[src/rtl/mem_arbiter_pkg.sv]
// Shared encodings and default sizes for the memory-channel arbiter.
// The optional round-robin grant is selected by MEM_ARB_RR_EN.
package mem_arbiter_pkg;

  typedef logic [1:0] arb_state_t;

  localparam arb_state_t S_IDLE  = 2'd0;
  localparam arb_state_t S_REQ   = 2'd1;
  localparam arb_state_t S_WDATA = 2'd2;
  localparam arb_state_t S_RDATA = 2'd3;

  localparam logic OWN_IC = 1'b0;
  localparam logic OWN_DC = 1'b1;

  localparam int ADDR_W_DEF = 32;
  localparam int DATA_W_DEF = 128;
  localparam int BEATS_DEF  = 4;

endpackage

[src/rtl/mem_arb_select.sv]
// Two-way grant between icache and dcache miss requests.
// MEM_ARB_RR_EN selects round-robin; otherwise dcache has fixed priority.
module mem_arb_select
  import mem_arbiter_pkg::*;
(
  input  logic i_ic_valid,
  input  logic i_dc_valid,
`ifdef MEM_ARB_RR_EN
  input  logic i_last,
`endif
  output logic o_gnt_ic,
  output logic o_gnt_dc
);

`ifdef MEM_ARB_RR_EN
  logic w_both;

  assign w_both = i_ic_valid & i_dc_valid;

  // On a tie the side that did not win last time goes first
  assign o_gnt_dc = i_dc_valid & (~w_both | (i_last == OWN_IC));
  assign o_gnt_ic = i_ic_valid & (~w_both | (i_last == OWN_DC));
`else
  assign o_gnt_dc = i_dc_valid;
  assign o_gnt_ic = i_ic_valid & ~i_dc_valid;
`endif

endmodule

[src/rtl/mem_arbiter.sv]
// Shares the main-memory refill/writeback channel between icache and dcache.
// Define MEM_ARB_RR_EN for round-robin grants (default: dcache priority).
module mem_arbiter
  import mem_arbiter_pkg::*;
#(
  parameter int ADDR_W = ADDR_W_DEF,
  parameter int DATA_W = DATA_W_DEF,
  parameter int BEATS  = BEATS_DEF
) (
  input  logic              clk,
  input  logic              reset,
  input  logic              ic_req_valid,
  output logic              ic_req_ready,
  input  logic [ADDR_W-1:0] ic_req_addr,
  output logic              ic_resp_valid,
  input  logic              dc_req_valid,
  output logic              dc_req_ready,
  input  logic [ADDR_W-1:0] dc_req_addr,
  input  logic              dc_req_rw,
  input  logic              dc_wdata_valid,
  output logic              dc_wdata_ready,
  input  logic [DATA_W-1:0] dc_wdata,
  output logic              dc_resp_valid,
  output logic [DATA_W-1:0] resp_data,
  output logic              resp_last,
  output logic              mem_req_valid,
  input  logic              mem_req_ready,
  output logic [ADDR_W-1:0] mem_req_addr,
  output logic              mem_req_rw,
  output logic              mem_wdata_valid,
  input  logic              mem_wdata_ready,
  output logic [DATA_W-1:0] mem_wdata,
  input  logic              mem_resp_valid,
  input  logic [DATA_W-1:0] mem_resp_data,
  output logic              busy
);

  localparam int CW = $clog2(BEATS);
  localparam logic [CW-1:0] CNT_LAST = CW'(BEATS - 1);

  arb_state_t        r_state;
  logic              r_owner;
  logic [CW-1:0]     r_cnt;
  logic [ADDR_W-1:0] r_addr;
  logic              r_rw;

  logic w_idle;
  logic w_wst;
  logic w_rst;
  logic w_gnt_ic;
  logic w_gnt_dc;
  logic w_wbeat;
  logic w_rbeat;
  logic w_cnt_last;

  assign w_idle     = (r_state == S_IDLE);
  assign w_wst      = (r_state == S_WDATA);
  assign w_rst      = (r_state == S_RDATA);
  assign w_cnt_last = (r_cnt == CNT_LAST);

`ifdef MEM_ARB_RR_EN
  logic r_last;

  always_ff @(posedge clk or posedge reset) begin
    if (reset) begin
      r_last <= OWN_DC;
    end else if (ic_req_ready | dc_req_ready) begin
      r_last <= dc_req_ready ? OWN_DC : OWN_IC;
    end
  end
`endif

  mem_arb_select u_sel (
    .i_ic_valid (ic_req_valid),
    .i_dc_valid (dc_req_valid),
`ifdef MEM_ARB_RR_EN
    .i_last     (r_last),
`endif
    .o_gnt_ic   (w_gnt_ic),
    .o_gnt_dc   (w_gnt_dc)
  );

  assign ic_req_ready = w_idle & w_gnt_ic;
  assign dc_req_ready = w_idle & w_gnt_dc;

  assign mem_req_valid = (r_state == S_REQ);
  assign mem_req_addr  = r_addr;
  assign mem_req_rw    = r_rw;

  assign mem_wdata_valid = w_wst & dc_wdata_valid;
  assign dc_wdata_ready  = w_wst & mem_wdata_ready;
  assign mem_wdata       = w_wst ? dc_wdata : '0;
  assign w_wbeat         = w_wst & dc_wdata_valid & mem_wdata_ready;

  // Read beats cannot be stalled, so every valid beat is consumed
  assign w_rbeat       = w_rst & mem_resp_valid;
  assign ic_resp_valid = w_rbeat & (r_owner == OWN_IC);
  assign dc_resp_valid = w_rbeat & (r_owner == OWN_DC);
  assign resp_data     = w_rst ? mem_resp_data : '0;
  assign resp_last     = w_rbeat & w_cnt_last;

  assign busy = ~w_idle;

  always_ff @(posedge clk or posedge reset) begin
    if (reset) begin
      r_state <= S_IDLE;
      r_owner <= OWN_IC;
      r_cnt   <= '0;
      r_addr  <= '0;
      r_rw    <= 1'b0;
    end else begin
      unique case (r_state)
        S_IDLE: begin
          if (ic_req_ready | dc_req_ready) begin
            r_state <= S_REQ;
            r_owner <= dc_req_ready ? OWN_DC : OWN_IC;
            r_addr  <= dc_req_ready ? dc_req_addr : ic_req_addr;
            r_rw    <= dc_req_ready & dc_req_rw;
          end
        end
        S_REQ: begin
          if (mem_req_ready) begin
            r_state <= r_rw ? S_WDATA : S_RDATA;
          end
        end
        S_WDATA: begin
          if (w_wbeat) begin
            if (w_cnt_last) begin
              r_cnt   <= '0;
              r_state <= S_IDLE;
            end else begin
              r_cnt <= r_cnt + CW'(1);
            end
          end
        end
        S_RDATA: begin
          if (w_rbeat) begin
            if (w_cnt_last) begin
              r_cnt   <= '0;
              r_state <= S_IDLE;
            end else begin
              r_cnt <= r_cnt + CW'(1);
            end
          end
        end
        default: r_state <= S_IDLE;
      endcase
    end
  end

endmodule

[config.mk]
export PLATFORM = asap7
export DESIGN_NAME = mem_arbiter
export DESIGN_NICKNAME = d
export VERILOG_FILES = /design/src/rtl/mem_arbiter_pkg.sv /design/src/rtl/mem_arb_select.sv /design/src/rtl/mem_arbiter.sv
export SDC_FILE = /design/constraint.sdc
export NUM_CORES = 1
export LEC_CHECK = 0
export ABC_CLOCK_PERIOD_IN_PS = 280
export BUFFER_PORTS_ARGS = -buffer_cell BUFx2_ASAP7_75t_R
export CAP_MARGIN = 20
export CORE_AREA = 0.5 0.5 21 21.2
export CORNER = TC
export CTS_CLUSTER_SIZE = 14
export DETAILED_ROUTE_END_ITERATION = 8
export DIE_AREA = 0 0 21.5 21.7
export SYNTH_ARGS = -nofsm -noshare
export SYNTH_HDL_FRONTEND = slang
export SYNTH_HIERARCHICAL = 1
export SYNTH_MINIMUM_KEEP_SIZE = 0
export SYNTH_SLANG_ARGS = --single-unit
[constraint.sdc]
# times in ps, capacitances in fF
create_clock -name clk -period 280 [get_ports clk]
set_input_delay 56 -clock clk [delete_from_list [all_inputs] [get_ports clk]]
set_output_delay 56 -clock clk [all_outputs]
set_load 0.5 [all_outputs]
==> impl_metrics.prom, run 1 <==
# TYPE chip_impl_metric gauge
chip_impl_info{name="run_status",value="finished with violations"} 1
chip_impl_info{name="failing_checks",value="negative setup slack"} 1
chip_impl_metric{name="dr.first_iter.drc_count",unit=""} 176
chip_impl_metric{name="rows",unit=""} 76
chip_impl_metric{name="final_util",unit="%"} 28.84
chip_impl_info{name="startpoint_type",value="register"} 1
chip_impl_metric{name="timing_worst_slew_pin_value",unit="ps"} 139.1
chip_impl_metric{name="period_needed",unit="ps"} 318.2
chip_impl_metric{name="fp.dieW",unit="um"} 21.50
chip_impl_metric{name="viasPerCell",unit=""} 5.951
chip_impl_metric{name="place.port_buffers",unit=""} 626
chip_impl_metric{name="inserted_diodes",unit=""} 0
chip_impl_metric{name="power.static_leakage",unit="nW"} 131.3
chip_impl_metric{name="coreArea",unit="um^2"} 418.9
chip_impl_metric{name="place.detailed.hpwl",unit="mm"} 2.570
chip_impl_metric{name="wire_length_of_the_first_global_routing_pass",unit="mm"} 4.447
chip_impl_metric{name="clk_latency",unit="ps"} 57
chip_impl_metric{name="ffs_latches_synth",unit=""} 38
chip_impl_metric{name="gpl.final_weighted_congestion",unit=""} 0.6475
chip_impl_metric{name="design.final.nets",unit=""} 1556
chip_impl_metric{name="grt_overflow",unit=""} 0
chip_impl_info{name="critPathTopFamily",value="buffers and inverters"} 1
chip_impl_metric{name="drt_wl_total",unit="mm"} 3.240
chip_impl_metric{name="max_slew_margin",unit="%"} 56.52
chip_impl_metric{name="post-route-period-util",unit="%"} 113.7
chip_impl_metric{name="initial_core_util",unit="%"} 13.80
chip_impl_metric{name="die_height",unit="um"} 21.70
chip_impl_info{name="yosysTopAreaCell",value="DFFASRHQNx1_ASAP7_75t_R"} 1
chip_impl_metric{name="routed_length_per_placed_instance",unit="um"} 2.348
chip_impl_metric{name="grt_util_all_layers",unit="%"} 7.614
chip_impl_metric{name="totalNegativeSetupSlack",unit="ps"} -8372
chip_impl_metric{name="syn_to_final_growth",unit="%"} 109.0
chip_impl_metric{name="fin_worst_hold_slack",unit="ps"} 18.58
chip_impl_info{name="hold_class",value="in -> reg"} 1
chip_impl_metric{name="ff_latch_area",unit="um^2"} 14.41
chip_impl_info{name="yosysMostFrequentCell",value="AND2x2_ASAP7_75t_R"} 1
chip_impl_metric{name="first_global_vias",unit=""} 7745
chip_impl_metric{name="netlist-cell-type-count",unit=""} 23
chip_impl_metric{name="fillCellCount",unit=""} 1927
chip_impl_metric{name="multi_input_comb_area",unit="um^2"} 38.17
chip_impl_info{name="clockRootBuffer",value="BUFx4_ASAP7_75t_R"} 1
chip_impl_metric{name="drt_pre_antenna_iters",unit=""} 3
chip_impl_metric{name="peakVddDrop",unit="V"} 0.005121
chip_impl_metric{name="finalClockSkew",unit="ps"} 3.472
chip_impl_metric{name="worst_path_largest_cell_delay",unit="ps"} 64
chip_impl_info{name="grt_setup_unrepaired",value="yes"} 1
chip_impl_metric{name="synth.top_cell.area_share",unit="%"} 24.92
chip_impl_metric{name="place_ws",unit="ps"} 3.001
chip_impl_metric{name="clock_path_buffers",unit=""} 2
chip_impl_metric{name="netlist_instances",unit=""} 549
chip_impl_metric{name="syn_area",unit="um^2"} 57.80
chip_impl_metric{name="report.final.slew_viol_count",unit=""} 0
chip_impl_metric{name="boundaryPins",unit=""} 627
chip_impl_metric{name="worstPathBufferInverterCount",unit=""} 5
chip_impl_metric{name="cts_max_level",unit=""} 2
chip_impl_metric{name="grt_start_max_net_pins",unit=""} 46
chip_impl_info{name="setup.worst_path.end_class",value="output pin"} 1
chip_impl_metric{name="critPathArrivalTime",unit="ps"} 262
chip_impl_info{name="critical_path.startpoint",value="r_state[1]"} 1
chip_impl_metric{name="remaining_drc_errors",unit=""} 0
chip_impl_metric{name="cts_num_sinks",unit=""} 38
chip_impl_info{name="timing_worst_setup_path_type",value="reg -> out"} 1
chip_impl_info{name="hold_path.startpoint",value="mem_req_ready"} 1
chip_impl_info{name="synthTopCellsByArea",value="DFFASRHQNx1_ASAP7_75t_R, AND2x2_ASAP7_75t_R, AND3x1_ASAP7_75t_R"} 1
chip_impl_metric{name="fraction_of_final_layout_cells_with_drive_strength_greater_than_1",unit="%"} 73.62
chip_impl_metric{name="max_capacitance_violation_total",unit=""} 0
chip_impl_metric{name="fp.dieArea",unit="um^2"} 466.6
chip_impl_metric{name="fmax",unit="MHz"} 3142
chip_impl_metric{name="max_fo_critical_path",unit=""} 9
chip_impl_metric{name="ys_async_sr_fraction",unit="%"} 100.0
chip_impl_metric{name="worst_ep_required_time",unit="ps"} 224
chip_impl_metric{name="power_density",unit="nW/um^2"} 18350
chip_impl_info{name="synth_ff_type",value="DFFASRHQNx1_ASAP7_75t_R"} 1
chip_impl_info{name="timing.rr.start",value="r_state[1]"} 1
chip_impl_metric{name="clkTransAtPathRegs",unit="ps"} 25
chip_impl_metric{name="antenna_violating_nets_post_route",unit=""} 0
chip_impl_info{name="critical_path.slowest_cell",value="DFFASRHQNx1_ASAP7_75t_R"} 1
chip_impl_metric{name="final-hold-violation-count",unit=""} 0
chip_impl_metric{name="report.final.setup_viol",unit=""} 267
chip_impl_info{name="crit_chain",value="BUFx3 > INVx6 > BUFx12f > BUFx12f > AND3x1 > BUFx3"} 1
chip_impl_info{name="synth.cells.most_frequent",value="AND2x2_ASAP7_75t_R, AND3x1_ASAP7_75t_R, BUFx2_ASAP7_75t_R, DFFASRHQNx1_ASAP7_75t_R, INVx1_ASAP7_75t_R"} 1
chip_impl_info{name="cts_tree",value="built"} 1
chip_impl_metric{name="finalPower",unit="mW"} 2.217
chip_impl_metric{name="setup_slack",unit="ps"} -38.25
chip_impl_metric{name="cts_buffers",unit=""} 5
chip_impl_metric{name="yosysSeqAreaShare",unit="%"} 24.92
chip_impl_metric{name="vias",unit=""} 8213
chip_impl_metric{name="synth.avg_cell_area",unit="um^2"} 0.1053
chip_impl_metric{name="synth-warning-count",unit=""} 33
## stage by stage
step,instance area [um^2],cells
2_1_floorplan,59.41,586
3_3_place_gp,107.4,1326
3_5_place_dp,107.4,1326
4_1_cts,114.9,1367
5_1_grt,120.8,1380
6_report,120.8,1380
## report_power, final
| group | leakage, nW | total [mW] | switching (mW) | internal [mW] |
|---|---|---|---|---|
| clock network | 0.878 | 0.0987 | 0.0614 | 0.0373 |
| logic | 123 | 1.77 | 0.704 | 1.07 |
| registers | 7.12 | 0.345 | 0.0597 | 0.286 |
| total | 131 | 2.22 | 0.825 | 1.39 |
## path summary, 6_finish.rpt
| check | to | slack [ps] | cells after the start |
|---|---|---|---|
| max | mem_wdata[44] | -38 | 6 |
| min | r_state[1] | 19 | 2 |
| max reg2reg | mem_req_addr[10] | -3 | 8 |
| min reg2reg | r_owner | 67 | 1 |
| max in group asynchronous | r_state[1] | 209 | 3 |
| min in group asynchronous | mem_req_addr[31] | 27 | 3 |
## cell usage in the layout, fill, tap and decap left out, types with 2 or more instances in the layout
cell type / count
BUFx2_ASAP7_75t_R: 566
AND2x2_ASAP7_75t_R: 144
AND3x1_ASAP7_75t_R: 135
BUFx3_ASAP7_75t_R: 61
DFFASRHQNx1_ASAP7_75t_R: 38
TIEHIx1_ASAP7_75t_R: 38
INVx1_ASAP7_75t_R: 36
AO21x1_ASAP7_75t_R: 34
OA21x2_ASAP7_75t_R: 33
BUFx6f_ASAP7_75t_R: 33
NAND2x1_ASAP7_75t_R: 32
BUFx12f_ASAP7_75t_R: 27
AND2x4_ASAP7_75t_R: 20
OAI21x1_ASAP7_75t_R: 5
BUFx4_ASAP7_75t_R: 5
INVx4_ASAP7_75t_R: 3
INVx6_ASAP7_75t_R: 2
INVx2_ASAP7_75t_R: 2
AO22x1_ASAP7_75t_R: 2
BUFx4f_ASAP7_75t_R: 2
BUFx16f_ASAP7_75t_R: 2
## flip-flops by register name, indices dropped and copies added, names as in the netlist
name          count
mem_req_addr     32
r_cnt             2
r_state           2
mem_req_rw        1
r_owner           1
## cells by family (layout without fill, tap and decap cells)
group / after synthesis / after routing / share of synthesized area (%)
AOI/OAI and AO/OA: 76 / 76 / 12.84
xor gates and xnor gates: 1 / 1 / 0.2775
buffers and inverters: 98 / 740 / 10.87
DFF: 38 / 38 / 24.92
other: 1 / 38 / 0.07568
and+or+nand+nor: 335 / 335 / 51.01
## final cells by class
cell class / count / area share (%)
Tie cell: 38 / 1.376
Timing Repair Buffer: 691 / 49.14
Clock buffer: 5 / 0.4224
Tap cell: 152 / 3.669
Clock inverter: 3 / 0.2052
Timing Repair inverter: 1 / 0.07241
Multi-Input combinational cell: 412 / 31.60
Inverter: 40 / 1.593
Sequential cell: 38 / 11.92
## per-layer routing
layer	up-vias	GRT usage (%)	wire [um]
M1	3081	-	-
M2	3886	15.27	1052
M3	858	13.20	1293
M4	388	4.643	527
M5	0	4.840	366
M6	0	0	0
M7	-	0	0
## timing repair
| action | in CTS | in global routing |
|---|---|---|
| endpoints found under the hold margin | 0 | 0 |
| resized for setup | 85 | 119 |
| cloned | 18 | 9 |
| hold buffers | 0 | 0 |
| endpoints found under the setup margin | 262 | 298 |
| setup buffers | 15 | 7 |
| pin swaps | 7 | 17 |
Note: power is estimated with default switching activity, not from simulation.
==> run 2: changes to the inputs <==
--- a/config.mk
+++ b/config.mk
@@ -13,6 +13,8 @@
 export CTS_CLUSTER_SIZE = 14
 export DETAILED_ROUTE_END_ITERATION = 8
 export DIE_AREA = 0 0 21.5 21.7
+export PLACE_DENSITY_LB_ADDON = 0.08
+export SKIP_LAST_GASP = 1
 export SYNTH_ARGS = -nofsm -noshare
 export SYNTH_HDL_FRONTEND = slang
 export SYNTH_HIERARCHICAL = 1
==> run 2 against run 1 <==
Effect of this change:
- the flow still finishes with violations (negative setup slack)
- non-clock buffer count decreased by 9
- clock-buffer cell count unchanged
- total power decreased by 2.5%
- register-to-register slack got worse by 12 ps
- wire length increased by 27%
- setup slack got worse by 2.9 ps
- clock skew decreased by 0.18 ps
- fmax decreased by 0.89%
- via count increased by 1.9%
- clock power decreased by 2.1%
- core utilization decreased by 0.76 points
==> impl_metrics.prom, run 2 (synthesis gave the netlist of run 1 again) <==
# TYPE chip_impl_metric gauge
chip_impl_info{name="run_status",value="finished with violations"} 1
chip_impl_info{name="failing_checks",value="negative setup slack"} 1
chip_impl_metric{name="ff_latch_area",unit="um^2"} 14.41
chip_impl_metric{name="viasPerCell",unit=""} 6.093
chip_impl_metric{name="power_report.internal_total",unit="mW"} 1.313
chip_impl_metric{name="final_area",unit="um^2"} 117.6
chip_impl_info{name="timing.rr.start",value="r_state[1]"} 1
chip_impl_metric{name="switching_share",unit="%"} 39.28
chip_impl_info{name="startpoint_type",value="register"} 1
chip_impl_metric{name="report.final.slew_viol_count",unit=""} 0
chip_impl_metric{name="cts_max_level",unit=""} 2
chip_impl_metric{name="clk_latency",unit="ps"} 57
chip_impl_metric{name="period_needed",unit="ps"} 321.1
chip_impl_metric{name="post_layout_nonfiller_instances",unit=""} 1374
chip_impl_info{name="setup.worst_path.end_class",value="output pin"} 1
chip_impl_metric{name="worst_path_largest_cell_delay",unit="ps"} 65
chip_impl_metric{name="fp.dieW",unit="um"} 21.50
chip_impl_metric{name="inserted_diodes",unit=""} 0
chip_impl_info{name="critical_path.startpoint",value="r_state[1]"} 1
chip_impl_metric{name="remaining_drc_errors",unit=""} 0
chip_impl_metric{name="boundaryPins",unit=""} 627
chip_impl_metric{name="timing_worst_slew_pin_value",unit="ps"} 148.1
chip_impl_metric{name="wire_length_the_detailed_router_placed_on_m2",unit="mm"} 1.443
chip_impl_metric{name="dr.first_iter.drc_count",unit=""} 171
chip_impl_metric{name="gpl.final_weighted_congestion",unit=""} 0.7771
chip_impl_metric{name="max_fo_critical_path",unit=""} 10
chip_impl_metric{name="syn_to_final_growth",unit="%"} 103.5
chip_impl_metric{name="power_density",unit="nW/um^2"} 18380
chip_impl_metric{name="fp.dieArea",unit="um^2"} 466.6
chip_impl_metric{name="critPathArrivalTime",unit="ps"} 265
chip_impl_metric{name="clockPowerShare",unit="%"} 4.5
chip_impl_metric{name="max_capacitance_violation_total",unit=""} 0
chip_impl_info{name="crit_chain",value="BUFx3 > NOR2x2 > BUFx6f > BUFx12f > AND3x1 > BUFx2"} 1
chip_impl_metric{name="drt_wl_total",unit="mm"} 4.112
chip_impl_metric{name="clock_path_buffers",unit=""} 2
chip_impl_metric{name="grt_util_all_layers",unit="%"} 9.657
chip_impl_metric{name="design.final.nets",unit=""} 1551
chip_impl_metric{name="cts_buffers",unit=""} 5
chip_impl_metric{name="fraction_of_final_layout_cells_with_drive_strength_greater_than_1",unit="%"} 73.73
chip_impl_metric{name="worstPathBufferInverterCount",unit=""} 4
chip_impl_metric{name="final_util",unit="%"} 28.08
chip_impl_metric{name="initial_core_util",unit="%"} 13.80
chip_impl_metric{name="power.static_leakage",unit="nW"} 122.7
chip_impl_metric{name="die_height",unit="um"} 21.70
chip_impl_metric{name="dpl.cell_count",unit=""} 1327
chip_impl_metric{name="coreArea",unit="um^2"} 418.9
chip_impl_metric{name="grt_start_max_net_pins",unit=""} 42
chip_impl_info{name="grt_setup_unrepaired",value="yes"} 1
chip_impl_metric{name="cts_hold_repair.buffers",unit=""} 0
chip_impl_metric{name="final-hold-violation-count",unit=""} 0
chip_impl_metric{name="finalClockSkew",unit="ps"} 3.295
chip_impl_metric{name="first_global_vias",unit=""} 7533
chip_impl_metric{name="fillCellCount",unit=""} 2162
chip_impl_info{name="hold_class",value="in -> reg"} 1
chip_impl_metric{name="report.final.setup_viol",unit=""} 289
chip_impl_metric{name="setup_slack",unit="ps"} -41.10
chip_impl_metric{name="multi_input_comb_area",unit="um^2"} 37.59
chip_impl_metric{name="worst_ep_required_time",unit="ps"} 224
chip_impl_metric{name="placed_area",unit="um^2"} 107.8
chip_impl_metric{name="rows",unit=""} 76
chip_impl_info{name="timing_worst_setup_path_type",value="reg -> out"} 1
chip_impl_metric{name="routed_length_per_placed_instance",unit="um"} 2.993
chip_impl_metric{name="place_ws",unit="ps"} 12.19
chip_impl_metric{name="antenna_violating_nets_post_route",unit=""} 0
chip_impl_info{name="mostFrequentLayoutCells",value="BUFx2_ASAP7_75t_R, AND2x2_ASAP7_75t_R, AND3x1_ASAP7_75t_R"} 1
chip_impl_metric{name="drt_pre_antenna_iters",unit=""} 3
chip_impl_metric{name="clkTransAtPathRegs",unit="ps"} 24
chip_impl_info{name="clockRootBuffer",value="BUFx4_ASAP7_75t_R"} 1
chip_impl_metric{name="place.port_buffers",unit=""} 626
chip_impl_info{name="hold_path.startpoint",value="dc_req_rw"} 1
chip_impl_metric{name="power.share.sequential",unit="%"} 15.9
chip_impl_metric{name="finalPower",unit="mW"} 2.162
chip_impl_metric{name="wire_length_of_the_first_global_routing_pass",unit="mm"} 5.278
chip_impl_metric{name="route.m4.wl",unit="um"} 665
chip_impl_metric{name="peakVddDrop",unit="V"} 0.004884
chip_impl_metric{name="switchingPower",unit="mW"} 0.8494
chip_impl_info{name="critPathTopFamily",value="buffers and inverters"} 1
chip_impl_metric{name="largest_register_ffs",unit=""} 32
chip_impl_metric{name="m3RoutedLength",unit="mm"} 1.535
chip_impl_metric{name="grt_overflow",unit=""} 0
chip_impl_metric{name="combinationalPowerShare",unit="%"} 79.6
chip_impl_metric{name="post-route-period-util",unit="%"} 114.7
chip_impl_info{name="cts_tree",value="built"} 1
chip_impl_info{name="layout_commonest_cell",value="BUFx2_ASAP7_75t_R"} 1
chip_impl_metric{name="max_slew_margin",unit="%"} 53.71
chip_impl_info{name="critical_path.slowest_cell",value="DFFASRHQNx1_ASAP7_75t_R"} 1
chip_impl_metric{name="fmax",unit="MHz"} 3114
chip_impl_metric{name="vias",unit=""} 8372
chip_impl_metric{name="place.detailed.hpwl",unit="mm"} 3.362
chip_impl_metric{name="cts_num_sinks",unit=""} 38
-- run 2: cell types whose count changed in the layout (fill, tap and decap cells not counted), sizes merged --
cell / before / now
BUF: 696 / 687
INV: 44 / 47
-- run 2: worst paths after layout --
| kind | endpoint | slack (ps) | depth (start not counted) |
|---|---|---|---|
| max | ic_resp_valid | -41 | 6 |
| min | mem_req_rw | 20 | 2 |
| max reg2reg | mem_req_addr[21] | -15 | 8 |
| min reg2reg | r_owner | 61 | 1 |
| max in group asynchronous | mem_req_addr[22] | 203 | 3 |
| min in group asynchronous | r_state[0] | 30 | 3 |
-- run 2: stage by stage --
step	setup TNS [ps]	hold WS, ps
5_1_grt	-12133	14.75
6_report	-8748	19.56
3_5_place_dp	0	61.94
4_1_cts	-8693	16.90
2_1_floorplan	0	57.74
3_3_place_gp	0	61.59
-- run 2: final cells by class --
cell class,count,share of cell area [%]
tie cells,38,1.413
flip-flops and latches,38,12.25
well taps,152,3.768
clock buffers,5,0.4338
clock inverters,2,0.1487
multi-input cells,412,31.95
repair buffers,682,47.89
repair inverters,5,0.4586
inverters,40,1.686
-- run 2: routing by layer --
metal	share of wire, %	GRT usage (%)	up-vias
M1	-	-	3070
M2	35	19.14	4074
M3	37	15.35	830
M4	16	7.501	396
M5	11	6.621	2
M6	0.024	0.02750	0
M7	0	0	-
-- run 2: power by group through the flow --
stage          Clock (mW)  Sequential, mW  Combinational, mW
2_1_floorplan           0           0.342              0.837
3_5_place_dp            0           0.355               1.38
5_1_grt             0.108           0.351               1.81
3_3_place_gp            0           0.356               1.39
6_report           0.0966           0.345               1.72
4_1_cts             0.103           0.346               1.55
-- run 2: timing repair --
item / CTS / global route
resized for setup: 53 / 58
setup buffers: 8 / 8
cloned: 9 / 16
endpoints found under the setup margin: 264 / 265
pin swaps: 0 / 2
==> run 3: changes to the inputs <==
--- a/config.mk
+++ b/config.mk
@@ -14,6 +14,7 @@
 export DETAILED_ROUTE_END_ITERATION = 8
 export DIE_AREA = 0 0 21.5 21.7
 export PLACE_DENSITY_LB_ADDON = 0.08
+export RECOVER_POWER = 100
 export SKIP_LAST_GASP = 1
 export SYNTH_ARGS = -nofsm -noshare
 export SYNTH_HDL_FRONTEND = slang
==> run 3 against run 2 <==
Effect of this change:
- the run still ends with negative setup slack unresolved
- sequential power hardly changed
- design area barely moved
- die area unchanged
- combinational power is essentially flat
==> impl_metrics.prom, run 3 (synthesis gave the netlist of run 1 again) <==
# TYPE chip_impl_metric gauge
chip_impl_metric{name="wire_length_of_the_first_global_routing_pass",unit="mm"} 5.278
chip_impl_metric{name="cts_num_sinks",unit=""} 38
chip_impl_metric{name="ff2ff_path_depth",unit=""} 8
chip_impl_metric{name="worstPathBufferInverterCount",unit=""} 4
chip_impl_metric{name="largest_register_ffs",unit=""} 32
chip_impl_metric{name="boundaryPins",unit=""} 627
chip_impl_metric{name="place.port_buffers",unit=""} 626
chip_impl_metric{name="grt_start_max_net_pins",unit=""} 42
chip_impl_metric{name="report.final.slew_viol_count",unit=""} 0
chip_impl_metric{name="m3RoutedLength",unit="mm"} 1.548
chip_impl_metric{name="dpl.cell_count",unit=""} 1327
chip_impl_metric{name="initial_core_util",unit="%"} 13.80
chip_impl_metric{name="multi_input_comb_area",unit="um^2"} 37.59
chip_impl_metric{name="clkTransAtPathRegs",unit="ps"} 24
chip_impl_metric{name="drt_pre_antenna_iters",unit=""} 3
chip_impl_info{name="startpoint_type",value="register"} 1
chip_impl_metric{name="syn_to_final_growth",unit="%"} 103.5
chip_impl_metric{name="max_fo_critical_path",unit=""} 10
chip_impl_metric{name="fp.dieArea",unit="um^2"} 466.6
chip_impl_metric{name="die_height",unit="um"} 21.70
chip_impl_metric{name="final-hold-violation-count",unit=""} 0
chip_impl_info{name="critical_path.slowest_cell",value="DFFASRHQNx1_ASAP7_75t_R"} 1
chip_impl_info{name="crit_chain",value="BUFx3 > NOR2x2 > BUFx6f > BUFx12f > AND3x1 > BUFx2"} 1
chip_impl_metric{name="finalClockSkew",unit="ps"} 3.200
chip_impl_metric{name="clk_latency",unit="ps"} 57
chip_impl_metric{name="wire_length_the_detailed_router_placed_on_m2",unit="mm"} 1.431
chip_impl_metric{name="vias",unit=""} 8379
chip_impl_metric{name="clock_path_buffers",unit=""} 2
chip_impl_info{name="mostFrequentLayoutCells",value="BUFx2_ASAP7_75t_R, AND2x2_ASAP7_75t_R, AND3x1_ASAP7_75t_R"} 1
chip_impl_metric{name="inserted_diodes",unit=""} 0
chip_impl_metric{name="timing_worst_slew_pin_value",unit="ps"} 188.5
chip_impl_info{name="whs_endpoint",value="mem_req_rw"} 1
chip_impl_metric{name="worst_hold_path.num_cells",unit=""} 2
chip_impl_info{name="hold_class",value="in -> reg"} 1
chip_impl_info{name="setup.worst_path.end_class",value="output pin"} 1
chip_impl_metric{name="route.m4.wl",unit="um"} 667
chip_impl_metric{name="drt_wl_total",unit="mm"} 4.114
chip_impl_metric{name="gpl.final_weighted_congestion",unit=""} 0.7771
chip_impl_info{name="hold_path.startpoint",value="dc_req_rw"} 1
chip_impl_metric{name="finalPower",unit="mW"} 2.161
chip_impl_metric{name="report.final.setup_viol",unit=""} 290
chip_impl_metric{name="fmax",unit="MHz"} 3116
chip_impl_metric{name="antenna_violating_nets_post_route",unit=""} 0
chip_impl_metric{name="viasPerCell",unit=""} 6.098
chip_impl_metric{name="critPathArrivalTime",unit="ps"} 265
chip_impl_metric{name="post_layout_nonfiller_instances",unit=""} 1374
chip_impl_info{name="highest_layer",value="M6"} 1
chip_impl_info{name="timing.rr.start",value="r_state[1]"} 1
chip_impl_metric{name="period_needed",unit="ps"} 321.0
chip_impl_metric{name="ff_latch_area",unit="um^2"} 14.41
chip_impl_metric{name="cts_buffers",unit=""} 5
chip_impl_metric{name="fp.dieW",unit="um"} 21.50
chip_impl_metric{name="first_global_vias",unit=""} 7533
chip_impl_metric{name="dr.first_iter.drc_count",unit=""} 147
chip_impl_metric{name="final_util",unit="%"} 28.08
chip_impl_metric{name="cts_max_level",unit=""} 2
chip_impl_metric{name="power_density",unit="nW/um^2"} 18370
chip_impl_metric{name="cts_hold_repair.buffers",unit=""} 0
chip_impl_info{name="layout_commonest_cell",value="BUFx2_ASAP7_75t_R"} 1
chip_impl_metric{name="place.detailed.hpwl",unit="mm"} 3.362
chip_impl_metric{name="max_slew_margin",unit="%"} 41.10
chip_impl_metric{name="routed_length_per_placed_instance",unit="um"} 2.994
chip_impl_metric{name="rows",unit=""} 76
chip_impl_metric{name="fraction_of_final_layout_cells_with_drive_strength_greater_than_1",unit="%"} 73.73
chip_impl_info{name="r2r-end",value="mem_req_addr[21]"} 1
chip_impl_info{name="run_status",value="finished with violations"} 1
chip_impl_info{name="cts_tree",value="built"} 1
chip_impl_metric{name="post-route-period-util",unit="%"} 114.6
chip_impl_metric{name="design.final.nets",unit=""} 1551
chip_impl_metric{name="fillCellCount",unit=""} 2164
chip_impl_metric{name="power.static_leakage",unit="nW"} 122.7
chip_impl_metric{name="regToRegSetupSlack",unit="ps"} -15
chip_impl_metric{name="grt_overflow",unit=""} 0
chip_impl_metric{name="grt_util_all_layers",unit="%"} 9.657
chip_impl_info{name="timing_worst_setup_path_type",value="reg -> out"} 1
chip_impl_metric{name="worst_ep_required_time",unit="ps"} 224
chip_impl_info{name="critPathTopFamily",value="buffers and inverters"} 1
chip_impl_info{name="clockRootBuffer",value="BUFx4_ASAP7_75t_R"} 1
chip_impl_metric{name="coreArea",unit="um^2"} 418.9
chip_impl_metric{name="max_capacitance_violation_total",unit=""} 0
chip_impl_metric{name="remaining_drc_errors",unit=""} 0
chip_impl_metric{name="peakVddDrop",unit="V"} 0.004884
chip_impl_info{name="grt_setup_unrepaired",value="yes"} 1
chip_impl_info{name="failing_checks",value="negative setup slack"} 1
chip_impl_metric{name="setup_slack",unit="ps"} -40.97
chip_impl_metric{name="worst_path_largest_cell_delay",unit="ps"} 64
[run 3: stage by stage]
stage               hold WS [ps]  cell area (um^2)  setup TNS, ps  setup slack (ps)
floorplan                  57.74             59.41              0             19.86
global placement           61.59             107.8              0             11.38
detailed placement         61.94             107.8              0             12.19
CTS                        16.90             112.7          -8693            -38.27
global route               14.75             117.6         -12134            -51.68
finish                     19.68             117.6          -8722            -40.97
[run 3: timing repair]
action	in CTS	in global routing
resized for setup	53	58
setup endpoints to repair	264	265
setup buffers	8	8
endpoints found under the hold margin	0	0
gates cloned	9	16
pin swaps	0	2
[run 3: layout make-up]
type	count	area share (%)
clock inverter	2	0.1488
tie	38	1.413
sequential	38	12.25
clock buffer	5	0.4339
multi-input combinational	412	31.96
tap	152	3.769
inverter	40	1.686
timing repair inverter	5	0.4587
timing repair buffer	682	47.88
[run 3: worst max-delay path by stage]
stage                           from             end  slack (ps)  cells after the start
after floorplan           r_state[0]  resp_data[100]          20                      5
after global placement    r_state[0]  resp_data[124]          11                      4
after detailed placement  r_state[1]   resp_data[76]          12                      4
after CTS                 r_state[1]   resp_data[98]         -38                      5
after global routing      r_state[1]   dc_resp_valid         -52                      6
final                     r_state[1]   ic_resp_valid         -41                      6
[run 3: worst reg2reg max path, delay by kind of cell (launching register included)]
family,cells,stage delay (ps)
compound gates,2,71
buf+inv,4,94
flops,1,64
simple gates,2,48
[run 3: where the power goes]
part	internal (mW)	switching (mW)	leakage [nW]	total [mW]
sequential	0.286	0.0591	7.12	0.345
combinational	0.990	0.729	115	1.72
clock	0.0359	0.0602	0.801	0.0961
[run 3: metal layers]
metal,GRT usage [%],vias to the layer above
M7,0,-
M6,0.02750,0
M5,6.621,2
M4,7.501,396
M3,15.35,833
M2,19.14,4078
M1,-,3070
